**src/rtl/dm_cache.sv**
```systemverilog
// Direct-mapped, write-through, no-write-allocate cache, one word per line.
// Blocking: one request in flight, tracked by a five-state miss/fill FSM.
module dm_cache #(
    parameter int ADDR_W = 32,
    parameter int DATA_W = 32,
    parameter int LINES  = 16,
    parameter int CNT_W  = 16
) (
    input  logic              clk,
    input  logic              rst,
    input  logic              valid_in,
    output logic              ready_in,
    input  logic [ADDR_W-1:0] addr_in,
    input  logic              op_in,
    input  logic [DATA_W-1:0] write_data_in,
    output logic              valid_out,
    input  logic              ready_out,
    output logic [DATA_W-1:0] data_out,
    input  logic              flush_in,
    output logic              mem_req_valid,
    input  logic              mem_req_ready,
    output logic              mem_req_op,
    output logic [ADDR_W-1:0] mem_req_addr,
    output logic [DATA_W-1:0] mem_req_data,
    input  logic              mem_resp_valid,
    input  logic [DATA_W-1:0] mem_resp_data,
    output logic [CNT_W-1:0]  hit_count,
    output logic [CNT_W-1:0]  miss_count
);
    localparam int IDX_W = $clog2(LINES);
    localparam int TAG_W = ADDR_W - IDX_W;
    localparam logic [CNT_W-1:0] CNT_ONE = {{(CNT_W-1){1'b0}}, 1'b1};

    typedef enum logic [2:0] {
        S_IDLE,
        S_CHECK,
        S_MREQ,
        S_MWAIT,
        S_RESP
    } state_t;

    state_t state_q, state_d;

    logic [ADDR_W-1:0] addr_q;
    logic              op_q;
    logic [DATA_W-1:0] wdata_q;
    logic [DATA_W-1:0] rdata_q;
    logic [CNT_W-1:0]  hit_q;
    logic [CNT_W-1:0]  miss_q;
    logic [LINES-1:0]  valid_q;

    logic [TAG_W-1:0]  tag_mem  [LINES];
    logic [DATA_W-1:0] data_mem [LINES];
    logic [TAG_W-1:0]  line_tag_q;
    logic [DATA_W-1:0] line_data_q;

    logic [IDX_W-1:0]  idx;
    logic [TAG_W-1:0]  tag;
    logic              accept;
    logic              hit;
    logic              fill;
    logic              arr_we;
    logic [DATA_W-1:0] arr_wdata;

    assign idx    = addr_q[IDX_W-1:0];
    assign tag    = addr_q[ADDR_W-1:IDX_W];
    assign accept = valid_in & ready_in;
    assign hit    = valid_q[idx] & (line_tag_q == tag);
    assign fill   = (state_q == S_MWAIT) & mem_resp_valid & ~op_q;

    // The tag is rewritten on write hits too; it equals the stored tag there.
    assign arr_we    = fill | ((state_q == S_CHECK) & op_q & hit);
    assign arr_wdata = op_q ? wdata_q : mem_resp_data;

    assign valid_out     = (state_q == S_RESP);
    assign data_out      = rdata_q;
    assign mem_req_valid = (state_q == S_MREQ);
    assign mem_req_op    = op_q;
    assign mem_req_addr  = addr_q;
    assign mem_req_data  = wdata_q;
    assign hit_count     = hit_q;
    assign miss_count    = miss_q;

    always_comb begin
        state_d  = state_q;
        ready_in = (state_q == S_IDLE) & ~flush_in & ~rst;
        case (state_q)
            S_IDLE:  if (accept) state_d = S_CHECK;
            S_CHECK: state_d = (~op_q & hit) ? S_RESP : S_MREQ;
            S_MREQ:  if (mem_req_ready) state_d = S_MWAIT;
            S_MWAIT: if (mem_resp_valid) state_d = S_RESP;
            S_RESP:  if (ready_out) state_d = S_IDLE;
            default: state_d = S_IDLE;
        endcase
    end

    always_ff @(posedge clk or posedge rst) begin
        if (rst) begin
            state_q <= S_IDLE;
            addr_q  <= '0;
            op_q    <= 1'b0;
            wdata_q <= '0;
            rdata_q <= '0;
            hit_q   <= '0;
            miss_q  <= '0;
        end else begin
            state_q <= state_d;
            if (accept) begin
                addr_q  <= addr_in;
                op_q    <= op_in;
                wdata_q <= write_data_in;
            end
            if (state_q == S_CHECK) begin
                if (hit) begin
                    if (hit_q != '1) hit_q <= hit_q + CNT_ONE;
                    if (!op_q) rdata_q <= line_data_q;
                end else if (miss_q != '1) begin
                    miss_q <= miss_q + CNT_ONE;
                end
            end
            if ((state_q == S_MWAIT) && mem_resp_valid)
                rdata_q <= op_q ? wdata_q : mem_resp_data;
        end
    end

    // Valid bits live in flops so reset and flush can clear them all at once.
    generate
        for (genvar gi = 0; gi < LINES; gi++) begin : g_valid
            always_ff @(posedge clk or posedge rst) begin
                if (rst)
                    valid_q[gi] <= 1'b0;
                else if ((state_q == S_IDLE) && flush_in)
                    valid_q[gi] <= 1'b0;
                else if (fill && (idx == IDX_W'(gi)))
                    valid_q[gi] <= 1'b1;
            end
        end
    endgenerate

    // Tag/data arrays are block-RAM style: read is registered at acceptance.
    always_ff @(posedge clk) begin
        if (arr_we) begin
            tag_mem[idx]  <= tag;
            data_mem[idx] <= arr_wdata;
        end
        if (accept) begin
            line_tag_q  <= tag_mem[addr_in[IDX_W-1:0]];
            line_data_q <= data_mem[addr_in[IDX_W-1:0]];
        end
    end

endmodule

```
**config.mk**
```make
export PLATFORM = asap7
export DESIGN_NAME = dm_cache
export DESIGN_NICKNAME = d
export VERILOG_FILES = /design/src/rtl/dm_cache.sv
export SDC_FILE = /design/constraint.sdc
export NUM_CORES = 1
export LEC_CHECK = 0
export ABC_AREA = 1
export BUFFER_PORTS_ARGS = -buffer_cell BUFx2_ASAP7_75t_R
export CAP_MARGIN = 20
export CORE_ASPECT_RATIO = 0.6
export CORE_UTILIZATION = 60
export CORNER = BC
export DETAILED_ROUTE_END_ITERATION = 7
export GPL_ROUTABILITY_DRIVEN = 0
export PLACE_DENSITY = 0.8
export SYNTH_ARGS = -nofsm -noshare
export SYNTH_HDL_FRONTEND = slang
export SYNTH_SLANG_ARGS = --single-unit
```
**constraint.sdc**
```tcl
# times in ps, capacitances in fF
create_clock -name clk -period 1060 [get_ports clk]
set_input_delay 53 -clock clk [delete_from_list [all_inputs] [get_ports clk]]
set_output_delay 53 -clock clk [all_outputs]
set_load 2 [all_outputs]
```
==> load_flow_metrics.sql, run 1 <==
INSERT INTO impl_metrics (metric_group, metric, value, unit) VALUES
('status', 'status', 'finished with violations', ''),
('status', 'violations', 'max-slew violations', ''),
('layout', 'drive_gt1_share', '13.26', '%'),
('timing', 'post-route-worst-setup-slack', '497.5', 'ps'),
('routing', 'totalWireLength', '26.17', 'mm'),
('layout', 'finish.net_count', '8096', ''),
('placed_design', 'numPortBuffers', '235', ''),
('placed_design', 'postPlaceCellArea', '1008', 'um2'),
('yosys', 'synth_seq_area_share', '34.56', '%'),
('global_route', 'grt_use_total', '16.15', '%'),
('worst_setup_path', 'crit_path_cell_trace', 'INVx2 > NAND2x1 > AOI21x1 > INVx1 > AOI21x1 > NOR2x1 > NAND2x1 > NAND3x1 > OAI21x1 > BUFx6f > BUFx6f > NAND3x1 > NAND2x1', ''),
('timing', 'fin_crit_sh', '53.07', '%'),
('routing', 'avgViaCountPerCell', '8.663', ''),
('worst_setup_path', 'kind_of_end_point_of_the_critical_path', 'register', ''),
('worst_setup_path', 'crit_required', '1133', 'ps'),
('power_and_ir_drop', 'share_clk_of_total_power', '20.3', '%'),
('placed_design', 'placedCellCount', '8161', ''),
('timing', 'worst_slew_pin_slew', '349.9', 'ps'),
('power_and_ir_drop', 'powerDensity', '6709', 'nW/um2'),
('clock_network', 'worstSkewPairLatency', '84', 'ps'),
('routing', 'wire_per_inst', '3.117', 'um'),
('timing', 'slew_violations', '67', ''),
('timing', 'timing.clock.skew', '14.95', 'ps'),
('worst_setup_path', 'critPathArrivalTime', '636', 'ps'),
('routing', 'remaining_drc_errors', '0', ''),
('clock_network', 'clock_tree.buffer_depth', '3', ''),
('power_and_ir_drop', 'vdd.ir_drop.worst', '3.975', 'mV'),
('yosys', 'ys.warnings.count', '1', ''),
('worst_setup_path', 'setup.worst_path.end', 'data_mem[12][19]$_DFFE_PP_', ''),
('global_route', 'globalRouteOverflowTotal', '0', ''),
('layout', 'layout.cells.non_filler', '8394', ''),
('floorplan', 'core_area', '1696', 'um2'),
('timing', 'max-slew-margin-rel', '-9.340', '%'),
('power_and_ir_drop', 'intPower', '4.132', 'mW'),
('floorplan', 'placementRows', '118', ''),
('floorplan', 'chipHeight', '33.99', 'um'),
('power_and_ir_drop', 'switching_power', '2.906', 'mW'),
('clock_network', 'post_cts.resized_instances', '0', ''),
('job', 'maxCapViolations', '0', ''),
('yosys', 'ys_ff_latch', '1168', ''),
('power_and_ir_drop', 'p_leak', '630.4', 'nW'),
('worst_hold_path', 'hold_class', 'in -> reg', ''),
('timing', 'achievable-frequency', '1778', 'MHz'),
('timing', 'setup_viol', '0', ''),
('routing', 'drt_iter0_drc', '1537', ''),
('global_route', 'first_pass_grt_wire_length', '38.09', 'mm'),
('worst_setup_path', 'cp_max_fo', '87', ''),
('worst_setup_path', 'crit_cells', '13', ''),
('worst_setup_path', 'reg2reg_from', 'mem_req_addr[0]$_DFFE_PP0P_', ''),
('clock_network', 'tritoncts_clock_tree', 'done', ''),
('clock_network', 'number_of_buffers_created_by_cts', '55', ''),
('worst_setup_path', 'critical_path.reg2reg.endpoint', 'data_mem[12][19]$_DFFE_PP_', ''),
('timing', 'grt_setup_unrepaired', 'no', ''),
('routing', 'vias', '72720', ''),
('layout', 'layout.core_utilization', '61.85', '%'),
('clock_network', 'htree_num_levels', '2', ''),
('worst_setup_path', 'critical_path.startpoint_type', 'register', ''),
('yosys', 'post_synth_instance_area', '1023', 'um2'),
('floorplan', 'initial_core_util', '60.31', '%'),
('worst_setup_path', 'worst_path_largest_cell_delay', '83', 'ps'),
('worst_setup_path', 'cell_family_with_most_cp_delay', 'buffers and inverters', ''),
('power_and_ir_drop', 'combinationalPowerShare', '41.6', '%'),
('clock_network', 'cts.root.buffer_cell', 'BUFx16f_ASAP7_75t_R', ''),
('floorplan', 'boundaryPins', '236', ''),
('worst_setup_path', 'timing.reg2reg.worst_path_depth', '13', ''),
('worst_setup_path', 'critPathKind', 'reg -> reg', ''),
('clock_network', 'clock_sinks', '1168', ''),
('yosys', 'syn_area_per_cell', '0.1267', 'um2'),
('placed_design', 'detailed_place_hpwl', '14.48', 'mm'),
('floorplan', 'design.die.area', '1880', 'um2'),
('clock_network', 'clkSlewWorstSetupHoldPaths', '17', 'ps');
==> cell families after synthesis <==
family                    count (synthesis)  synth area share [%]
AOI/OAI and AO/OA                      2427                 24.71
xor gates and xnor gates                 72                 1.129
buffers and inverters                  1919                 11.21
DFF                                    1168                 34.56
other                                     1              0.004275
and+or+nand+nor                        2486                 28.38
==> cells in the mapped netlist <==
master,n,area [um2]
XOR2x2_ASAP7_75t_R,52,8.340
OAI21x1_ASAP7_75t_R,1078,125.7
AO32x1_ASAP7_75t_R,33,3.849
BUFx4f_ASAP7_75t_R,8,0.9331
OR4x1_ASAP7_75t_R,3,0.3062
AO21x1_ASAP7_75t_R,935,81.79
INVx1_ASAP7_75t_R,1150,50.30
BUFx12f_ASAP7_75t_R,32,8.398
OA21x2_ASAP7_75t_R,298,30.41
BUFx6f_ASAP7_75t_R,12,1.750
DFFASRHQNx1_ASAP7_75t_R,148,56.10
INVx3_ASAP7_75t_R,1,0.07290
NOR3x2_ASAP7_75t_R,1,0.2916
OAI22x1_ASAP7_75t_R,1,0.1458
AND2x2_ASAP7_75t_R,36,3.149
TIEHIx1_ASAP7_75t_R,1,0.04374
INVx2_ASAP7_75t_R,4,0.2333
AOI22x1_ASAP7_75t_R,21,3.062
NAND3x1_ASAP7_75t_R,964,154.6
AND3x1_ASAP7_75t_R,117,10.24
OA211x2_ASAP7_75t_R,6,0.6998
NOR3x1_ASAP7_75t_R,7,1.123
BUFx2_ASAP7_75t_R,634,46.22
DFFHQNx1_ASAP7_75t_R,1020,297.4
NAND2x1_ASAP7_75t_R,1196,104.6
XNOR2x2_ASAP7_75t_R,20,3.208
NOR2x2_ASAP7_75t_R,1,0.1458
AOI21x1_ASAP7_75t_R,30,3.499
AND4x1_ASAP7_75t_R,1,0.1021
NOR2x1_ASAP7_75t_R,129,11.28
NAND2x2_ASAP7_75t_R,31,4.520
BUFx3_ASAP7_75t_R,78,6.823
AO221x1_ASAP7_75t_R,25,3.645
==> how the worst min path moves through the flow <==
| stage | cells past startpoint | slack (ps) | from | endpoint |
|---|---|---|---|---|
| 2_1_floorplan | 1 | 35 | line_data_q[0]$_DFFE_PP_ | line_data_q[0]$_DFFE_PP_ |
| 3_3_place_gp | 1 | 36 | line_data_q[4]$_DFFE_PP_ | line_data_q[4]$_DFFE_PP_ |
| 3_5_place_dp | 1 | 36 | line_data_q[21]$_DFFE_PP_ | line_data_q[21]$_DFFE_PP_ |
| 4_1_cts | 5 | 1 | addr_in[5] | mem_req_addr[5]$_DFFE_PP0P_ |
| 5_1_grt | 5 | 5 | addr_in[6] | mem_req_addr[6]$_DFFE_PP0P_ |
| 6_report | 5 | 13 | write_data_in[30] | mem_req_data[30]$_DFFE_PP0P_ |
==> worst register-to-register path, delay by kind of cell (launching register included) <==
family | cells | stage delay [ps]
AO/OA/AOI/OAI | 3 | 38
buffers and inverters | 4 | 239
flip-flops | 1 | 83
AND/OR/NAND/NOR | 6 | 197
==> state kept, by name, summed over array words and instances (netlist names) <==
name / cells
line_tag_q: 28
mem_req_op: 1
hit_count: 16
data_mem: 512
tag_mem: 448
mem_req_addr: 32
line_data_q: 32
data_out: 32
state_q: 3
mem_req_data: 32
valid_q: 16
miss_count: 16
==> power by group through the flow <==
stage | Sequential [mW] | Combinational [mW] | Clock (mW)
3_3_place_gp | 2.74 | 2.84 | 0
3_5_place_dp | 2.74 | 2.87 | 0
4_1_cts | 2.68 | 2.89 | 1.42
5_1_grt | 2.70 | 3.01 | 1.47
2_1_floorplan | 2.71 | 2.55 | 0
6_report | 2.68 | 2.93 | 1.43
==> through the flow <==
step	power [mW]	hold slack [ps]
after floorplan	5.253	35.12
after CTS	6.996	1.445
after detailed placement	5.614	36.25
after global routing	7.177	5.497
after global placement	5.578	35.91
final	7.039	13.42
==> layout by cell type (no fill, tap or decap), types with 52 or more instances in the layout <==
master / instances
OA21x2_ASAP7_75t_R: 298
DFFHQNx1_ASAP7_75t_R: 1020
BUFx2_ASAP7_75t_R: 371
BUFx3_ASAP7_75t_R: 64
INVx1_ASAP7_75t_R: 1129
AO21x1_ASAP7_75t_R: 935
AND3x1_ASAP7_75t_R: 116
NAND2x1_ASAP7_75t_R: 1196
OAI21x1_ASAP7_75t_R: 1078
XOR2x2_ASAP7_75t_R: 52
NOR2x1_ASAP7_75t_R: 117
TIEHIx1_ASAP7_75t_R: 148
DFFASRHQNx1_ASAP7_75t_R: 148
NAND3x1_ASAP7_75t_R: 964
==> metal layers <==
layer  wire, um  track usage, %  up-vias  share of wire [%]
M1            -               -    25700                  -
M2         8619           39.46    39830                 33
M3        12390           32.48     6584                 47
M4         4557           4.743      576                 17
M5          563           2.030       20                2.2
M6           24         0.02905        4              0.092
M7           14         0.06221        -              0.054
==> cell type report <==
type                       instances  area (um2)
clock buffer                      84       28.30
clock inverter                    19       2.712
fill                            8316       647.2
inverter                        1155       51.23
multi-input combinational       4985       555.7
sequential                      1168       353.5
tap                              356       10.38
tie                              148       6.474
timing repair buffer             479       40.77
No activity file was read; power rests on OpenSTA's default activity.
==> run 2, diff against run 1 <==
--- a/config.mk
+++ b/config.mk
@@ -9,7 +9,7 @@
 export BUFFER_PORTS_ARGS = -buffer_cell BUFx2_ASAP7_75t_R
 export CAP_MARGIN = 20
 export CORE_ASPECT_RATIO = 0.6
-export CORE_UTILIZATION = 60
+export CORE_UTILIZATION = 57
 export CORNER = BC
 export DETAILED_ROUTE_END_ITERATION = 7
 export GPL_ROUTABILITY_DRIVEN = 0
==> constraint.sdc (replaced) <==
# times in ps, capacitances in fF
create_clock -name clk -period 490 [get_ports clk]
set_input_delay 24.5 -clock clk [delete_from_list [all_inputs] [get_ports clk]]
set_output_delay 24.5 -clock clk [all_outputs]
set_load 2 [all_outputs]
==> load_flow_metrics.sql, run 2 (synthesis gave the netlist of run 1 again) <==
INSERT INTO impl_metrics (metric_group, metric, value, unit) VALUES
('job', 'maxCapViolations', '0', ''),
('worst_setup_path', 'timing.reg2reg.worst_path_depth', '9', ''),
('layout', 'max_ffs_per_register', '512', ''),
('power_and_ir_drop', 'powerDensity', '14410', 'nW/um2'),
('timing', 'hold_viol', '0', ''),
('timing', 'achievable-frequency', '2379', 'MHz'),
('status', 'status', 'complete, no violations', ''),
('floorplan', 'design.die.area', '1974', 'um2'),
('worst_setup_path', 'kind_of_end_point_of_the_critical_path', 'register', ''),
('layout', 'most-common-layout-cells', '1196 x NAND2x1_ASAP7_75t_R, 1129 x INVx1_ASAP7_75t_R, 1078 x OAI21x1_ASAP7_75t_R, 1020 x DFFHQNx1_ASAP7_75t_R, 964 x NAND3x1_ASAP7_75t_R', ''),
('worst_hold_path', 'hold_class', 'in -> async', ''),
('layout', 'registers.top_by_ff_count', 'data_mem', ''),
('worst_setup_path', 'critPathKind', 'reg -> reg', ''),
('global_route', 'largest_net_degree_at_the_start_of_global_routing', '101', ''),
('routing', 'remaining_drc_errors', '0', ''),
('clock_network', 'htree_num_levels', '2', ''),
('worst_setup_path', 'critical_path.reg2reg.endpoint', 'data_mem[9][8]$_DFFE_PP_', ''),
('worst_setup_path', 'r2r_setup_slack', '70', 'ps'),
('clock_network', 'clock_tree.buffer_depth', '3', ''),
('layout', 'layout.core_utilization', '59.93', '%'),
('layout', 'fin_area', '1070', 'um2'),
('worst_setup_path', 'critPathArrivalTime', '494', 'ps'),
('timing', 'finalWorstPathRequiredPeriod', '420.4', 'ps'),
('global_route', 'globalRouteOverflowTotal', '0', ''),
('floorplan', 'fp.dieW', '56.69', 'um'),
('worst_setup_path', 'crit_required', '563', 'ps'),
('power_and_ir_drop', 'p_leak', '653.0', 'nW'),
('layout', 'biggestRegsByFlops', 'data_mem: 512 flops, tag_mem: 448 flops', ''),
('routing', 'avgViaCountPerCell', '8.514', ''),
('routing', 'vias', '73570', ''),
('clock_network', 'clock_sinks', '1168', ''),
('floorplan', 'boundaryPins', '236', ''),
('global_route', 'first_pass_grt_wire_length', '38.22', 'mm'),
('timing', 'timing.clock.skew', '15.58', 'ps'),
('worst_setup_path', 'cp_max_fo', '99', ''),
('power_and_ir_drop', 'power.total', '15.42', 'mW'),
('placed_design', 'detailed_place_hpwl', '15.05', 'mm'),
('routing', 'dr_wl_m3', '12.44', 'mm'),
('routing', 'wire_per_inst', '3.025', 'um'),
('clock_network', 'cts.root.buffer_cell', 'BUFx16f_ASAP7_75t_R', ''),
('routing', 'drt_iter0_drc', '1531', ''),
('clock_network', 'clkSlewWorstSetupHoldPaths', '18', 'ps'),
('layout', 'antennaDiodeCount', '0', ''),
('global_route', 'grt_use_total', '15.37', '%'),
('worst_setup_path', 'crit_start', 'state_q[0]$_DFFE_PP0P_', ''),
('routing', 'routed-wl-m4', '4.564', 'mm'),
('floorplan', 'placementRows', '121', ''),
('clock_network', 'number_of_buffers_created_by_cts', '54', ''),
('timing', 'grt_setup_unrepaired', 'no', ''),
('timing', 'fin_crit_sh', '85.79', '%'),
('layout', 'area_growth', '4.580', '%'),
('placed_design', 'placedCellCount', '8250', ''),
('clock_network', 'worstSkewPairLatency', '85', 'ps'),
('routing', 'totalWireLength', '26.14', 'mm'),
('timing', 'max-slew-margin-rel', '4.529', '%'),
('clock_network', 'tritoncts_clock_tree', 'done', ''),
('timing', 'slew_violations', '0', ''),
('power_and_ir_drop', 'vdd.ir_drop.worst', '9.522', 'mV'),
('routing', 'firstDrtPassIters', '7', ''),
('worst_setup_path', 'reg2reg_from', 'state_q[0]$_DFFE_PP0P_', ''),
('layout', 'commonest_non_fill_non_tap_cell_in_the_layout', 'NAND2x1_ASAP7_75t_R', ''),
('timing', 'worst_slew_pin_slew', '305.5', 'ps'),
('layout', 'layout.cells.non_filler', '8641', ''),
('routing', 'm2_length', '8.633', 'mm'),
('timing', 'fin_setup_tns', '0', 'ps'),
('layout', 'finish.net_count', '8336', ''),
('floorplan', 'initial_core_util', '57.30', '%'),
('worst_setup_path', 'critical_path.startpoint_type', 'register', ''),
('floorplan', 'chipHeight', '34.82', 'um'),
('layout', 'drive_gt1_share', '15.76', '%'),
('floorplan', 'core_area', '1785', 'um2'),
('placed_design', 'numPortBuffers', '235', ''),
('timing', 'setup_viol', '0', ''),
('global_route', 'first_global_vias', '64620', ''),
('routing', 'detail-route-antenna-nets', '0', ''),
('placed_design', 'postPlaceCellArea', '1018', 'um2');
[run 2: cell type report]
cell class	count	area, um2
clock buffer	83	28.49
clock inverter	17	2.420
fill	8528	715.4
tie	148	6.474
timing repair buffer	720	61.43
sequential	1168	353.5
tap	365	10.64
multi-input combinational	4985	555.7
inverter	1155	51.23
[run 2: critical path: stages, from the launching register on]
cell and delay (ps):
DFFASRHQNx1_ASAP7_75t_R 51, INVx1_ASAP7_75t_R 15, AND3x1_ASAP7_75t_R 18, AND3x1_ASAP7_75t_R 23
INVx1_ASAP7_75t_R 61, OAI21x1_ASAP7_75t_R 28, BUFx6f_ASAP7_75t_R 26, BUFx24_ASAP7_75t_R 32
NAND3x1_ASAP7_75t_R 53, NAND2x2_ASAP7_75t_R 8
[run 2: power breakdown]
group          leakage (nW)  total, mW  internal, mW  switching (mW)
logic                   439       6.53          2.03            4.50
clock network          30.5       3.11          1.76            1.34
registers               183       5.78          5.31           0.476
total                   653       15.4          9.10            6.32
[run 2: metal layers]
metal	vias up	global-route usage, %	part of all wire, %
M1	26180	-	-
M2	40460	37.99	33
M3	6409	30.73	48
M4	517	4.503	17
M5	8	1.784	1.9
M6	0	0	0.034
M7	-	0	0
[run 2: worst max path at each step]
stage                                 to  slack (ps)  depth (start not counted)
6_report        data_mem[9][8]$_DFFE_PP_          70                          9
5_1_grt         data_mem[9][9]$_DFFE_PP_          63                          9
4_1_cts         tag_mem[4][14]$_DFFE_PP_         125                          9
3_5_place_dp     line_tag_q[7]$_DFFE_PP_         113                          9
3_3_place_gp     line_tag_q[7]$_DFFE_PP_         119                          9
2_1_floorplan  line_data_q[23]$_DFFE_PP_         154                          7
[run 2: stage by stage]
stage,setup WS [ps],hold slack (ps)
2_1_floorplan,154.4,33.78
3_3_place_gp,118.6,36.03
3_5_place_dp,113.4,36.16
4_1_cts,125.1,0.5561
5_1_grt,63.21,6.038
6_report,69.64,7.922
[run 2: what timing repair did]
| item | in CTS | in global routing |
|---|---|---|
| resized for setup | 0 | 0 |
| hold buffers | 290 | 0 |
| endpoints found under the hold margin | 134 | 0 |
| setup buffers | 0 | 0 |
==> run 3, diff against run 2 <==
--- a/config.mk
+++ b/config.mk
@@ -9,11 +9,11 @@
 export BUFFER_PORTS_ARGS = -buffer_cell BUFx2_ASAP7_75t_R
 export CAP_MARGIN = 20
 export CORE_ASPECT_RATIO = 0.6
-export CORE_UTILIZATION = 57
+export CORE_UTILIZATION = 40
 export CORNER = BC
 export DETAILED_ROUTE_END_ITERATION = 7
 export GPL_ROUTABILITY_DRIVEN = 0
-export PLACE_DENSITY = 0.8
+export PLACE_DENSITY = 0.61
 export SYNTH_ARGS = -nofsm -noshare
 export SYNTH_HDL_FRONTEND = slang
 export SYNTH_SLANG_ARGS = --single-unit
==> load_flow_metrics.sql, run 3 (synthesis gave the netlist of run 1 again) <==
INSERT INTO impl_metrics (metric_group, metric, value, unit) VALUES
('worst_setup_path', 'critical_path.reg2reg.endpoint', 'data_mem[13][7]$_DFFE_PP_', ''),
('routing', 'drt_iter0_drc', '1250', ''),
('layout', 'antennaDiodeCount', '0', ''),
('worst_setup_path', 'critPathKind', 'reg -> reg', ''),
('worst_setup_path', 'kind_of_end_point_of_the_critical_path', 'register', ''),
('layout', 'fillCellCount', '12040', ''),
('timing', 'worst_slew_pin_slew', '259.6', 'ps'),
('floorplan', 'core_area', '2536', 'um2'),
('timing', 'timing.clock.skew', '19.15', 'ps'),
('worst_setup_path', 'critical_path.startpoint_type', 'register', ''),
('floorplan', 'fp.dieW', '67.29', 'um'),
('worst_setup_path', 'cell_type_of_the_slowest_stage_on_the_worst_timing_path', 'AOI21x1_ASAP7_75t_R', ''),
('timing', 'fin_setup_tns', '0', 'ps'),
('power_and_ir_drop', 'powerDensity', '14500', 'nW/um2'),
('timing', 'achievable-frequency', '2493', 'MHz'),
('layout', 'area_growth', '5.595', '%'),
('layout', 'biggestRegsByFlops', 'data_mem: 512 flops, tag_mem: 448 flops', ''),
('timing', 'finalHoldWorstSlack', '8.742', 'ps'),
('clock_network', 'cts.root.buffer_cell', 'BUFx16f_ASAP7_75t_R', ''),
('power_and_ir_drop', 'switching_power', '6.435', 'mW'),
('floorplan', 'initial_core_util', '40.34', '%'),
('layout', 'area_used_by_multi_input_combinational_logic', '555.7', 'um2'),
('layout', 'regArea', '353.5', 'um2'),
('layout', 'max_ffs_per_register', '512', ''),
('worst_setup_path', 'number_of_buffer_and_inverter_instances_along_the_worst_setup_path', '5', ''),
('global_route', 'largest_net_degree_at_the_start_of_global_routing', '101', ''),
('floorplan', 'design.die.area', '2771', 'um2'),
('power_and_ir_drop', 'share_clk_of_total_power', '20.9', '%'),
('worst_setup_path', 'crit_path_cell_trace', 'BUFx3 > INVx2 > NOR2x1 > OAI21x1 > AOI21x1 > INVx1 > NAND2x1 > NOR2x2 > NOR3x2 > AOI21x1 > BUFx3 > BUFx6f > OAI21x1 > NAND2x1', ''),
('power_and_ir_drop', 'intPower', '9.224', 'mW'),
('worst_setup_path', 'worst_path_largest_cell_delay', '54', 'ps'),
('routing', 'totalWireLength', '29.11', 'mm'),
('floorplan', 'chipHeight', '41.17', 'um'),
('worst_setup_path', 'reg2reg_from', 'mem_req_addr[0]$_DFFE_PP0P_', ''),
('clock_network', 'clock_tree.buffer_depth', '3', ''),
('clock_network', 'clock_sinks', '1168', ''),
('power_and_ir_drop', 'combinationalPowerShare', '42.3', '%'),
('power_and_ir_drop', 'sw_frac_of_total', '41.09', '%'),
('worst_setup_path', 'critPathArrivalTime', '471', 'ps'),
('routing', 'wire_per_inst', '3.310', 'um'),
('timing', 'slew_violations', '0', ''),
('layout', 'drive_gt1_share', '16.62', '%'),
('worst_setup_path', 'crit_required', '560', 'ps'),
('global_route', 'globalRouteOverflowTotal', '0', ''),
('clock_network', 'worstSkewPairLatency', '91', 'ps'),
('layout', 'most-common-layout-cells', '1196 x NAND2x1_ASAP7_75t_R, 1129 x INVx1_ASAP7_75t_R, 1078 x OAI21x1_ASAP7_75t_R, 1020 x DFFHQNx1_ASAP7_75t_R, 964 x NAND3x1_ASAP7_75t_R', ''),
('timing', 'finalWorstPathRequiredPeriod', '401.1', 'ps'),
('routing', 'avgViaCountPerCell', '8.471', ''),
('job', 'maxCapViolations', '0', ''),
('timing', 'grt_setup_unrepaired', 'no', ''),
('floorplan', 'placementRows', '144', ''),
('routing', 'detail-route-antenna-nets', '0', ''),
('timing', 'max-slew-margin-rel', '18.89', '%'),
('timing', 'fin_crit_sh', '81.86', '%'),
('timing', 'setup_viol', '0', ''),
('worst_setup_path', 'r2r_setup_slack', '89', 'ps'),
('power_and_ir_drop', 'p_leak', '660.8', 'nW'),
('worst_setup_path', 'timing.reg2reg.worst_path_depth', '14', ''),
('clock_network', 'tritoncts_clock_tree', 'done', ''),
('worst_setup_path', 'crit_start', 'mem_req_addr[0]$_DFFE_PP0P_', ''),
('worst_hold_path', 'hold_class', 'in -> reg', ''),
('routing', 'vias', '74510', ''),
('routing', 'dr_wl_m3', '13.83', 'mm'),
('worst_setup_path', 'cell_family_with_most_cp_delay', 'buffers and inverters', ''),
('global_route', 'grt_use_total', '12.16', '%'),
('layout', 'finish.net_count', '8417', ''),
('worst_setup_path', 'crit_cells', '14', ''),
('clock_network', 'htree_num_levels', '2', ''),
('placed_design', 'detailed_place_hpwl', '16.90', 'mm'),
('routing', 'top_signal_layer_used', 'M6', ''),
('power_and_ir_drop', 'vdd.ir_drop.worst', '7.453', 'mV'),
('routing', 'remaining_drc_errors', '0', ''),
('clock_network', 'number_of_buffers_created_by_cts', '57', ''),
('layout', 'layout.core_utilization', '42.60', '%'),
('placed_design', 'numPortBuffers', '235', ''),
('routing', 'firstDrtPassIters', '7', ''),
('global_route', 'first_global_vias', '64680', ''),
('floorplan', 'boundaryPins', '236', ''),
('status', 'status', 'complete, no violations', ''),
('worst_setup_path', 'setup.worst_path.end', 'data_mem[13][7]$_DFFE_PP_', ''),
('layout', 'commonest_non_fill_non_tap_cell_in_the_layout', 'NAND2x1_ASAP7_75t_R', ''),
('power_and_ir_drop', 'seq_power_share', '36.9', '%'),
('layout', 'registers.top_by_ff_count', 'data_mem', ''),
('worst_setup_path', 'cp_max_fo', '57', ''),
('routing', 'm2_length', '11.44', 'mm'),
('clock_network', 'clkSlewWorstSetupHoldPaths', '16', 'ps'),
('routing', 'routed-wl-m4', '3.365', 'mm'),
('timing', 'hold_viol', '0', ''),
('global_route', 'first_pass_grt_wire_length', '41.33', 'mm');
## run 3: layout make-up
cell class                      count  area share, %
Multi-Input combinational cell   4985          51.44
Timing Repair Buffer              798          6.259
Clock inverter                     22         0.2929
Tap cell                          434          1.171
Tie cell                          148         0.5992
Inverter                         1155          4.742
Clock buffer                       86          2.769
Sequential cell                  1168          32.72
## run 3: power by group through the flow
stage	registers, mW	clock network (mW)	logic, mW
detailed placement	5.91	0	6.42
global placement	5.90	0	6.37
global route	5.81	3.37	6.86
finish	5.77	3.27	6.62
floorplan	5.85	0	5.51
CTS	5.78	3.27	6.58
## run 3: worst reg2reg max path, stage delays in order, from the launching register on
cell                     delay (ps)
DFFASRHQNx1_ASAP7_75t_R          40
BUFx3_ASAP7_75t_R                26
INVx2_ASAP7_75t_R                28
NOR2x1_ASAP7_75t_R               15
OAI21x1_ASAP7_75t_R              12
AOI21x1_ASAP7_75t_R              12
INVx1_ASAP7_75t_R                11
NAND2x1_ASAP7_75t_R              11
NOR2x2_ASAP7_75t_R               12
NOR3x2_ASAP7_75t_R               17
AOI21x1_ASAP7_75t_R              54
BUFx3_ASAP7_75t_R                47
BUFx6f_ASAP7_75t_R               38
OAI21x1_ASAP7_75t_R              49
NAND2x1_ASAP7_75t_R              15
## run 3: how the worst min path moves through the flow
stage                                   startpoint                            to  cells past startpoint
final                                     flush_in       valid_q[15]$_DFFE_PP0P_                      4
after global routing                   addr_in[19]  mem_req_addr[19]$_DFFE_PP0P_                      7
after CTS                                 flush_in       valid_q[15]$_DFFE_PP0P_                      4
after detailed placement  line_data_q[8]$_DFFE_PP_      line_data_q[8]$_DFFE_PP_                      1
after global placement    line_data_q[8]$_DFFE_PP_      line_data_q[8]$_DFFE_PP_                      1
after floorplan                          ready_out        state_q[2]$_DFFE_PP0P_                      2
## run 3: stage by stage
| stage | total power [mW] | setup WS, ps | cell area, um2 | std cells |
|---|---|---|---|---|
| CTS | 15.63 | 105.1 | 1080 | 8794 |
| finish | 15.66 | 88.89 | 1080 | 8796 |
| detailed placement | 12.33 | 108.1 | 1023 | 8356 |
| floorplan | 11.36 | 154.4 | 1030 | 8220 |
| global route | 16.04 | 85.52 | 1080 | 8796 |
| global placement | 12.28 | 113.3 | 1022 | 8354 |
## run 3: repair_timing
item,4_1_cts,5_1_grt
setup buffers,0,0
hold buffers,330,0
hold endpoints to repair,157,0
resized for setup,0,0
## run 3: layer usage
metal / vias up / GRT usage (%)
M6: 0 / 0
M1: 26350 / -
M2: 42720 / 30.60
M7: - / 0
M3: 4999 / 24.41
M4: 443 / 2.830
M5: 4 / 1.214
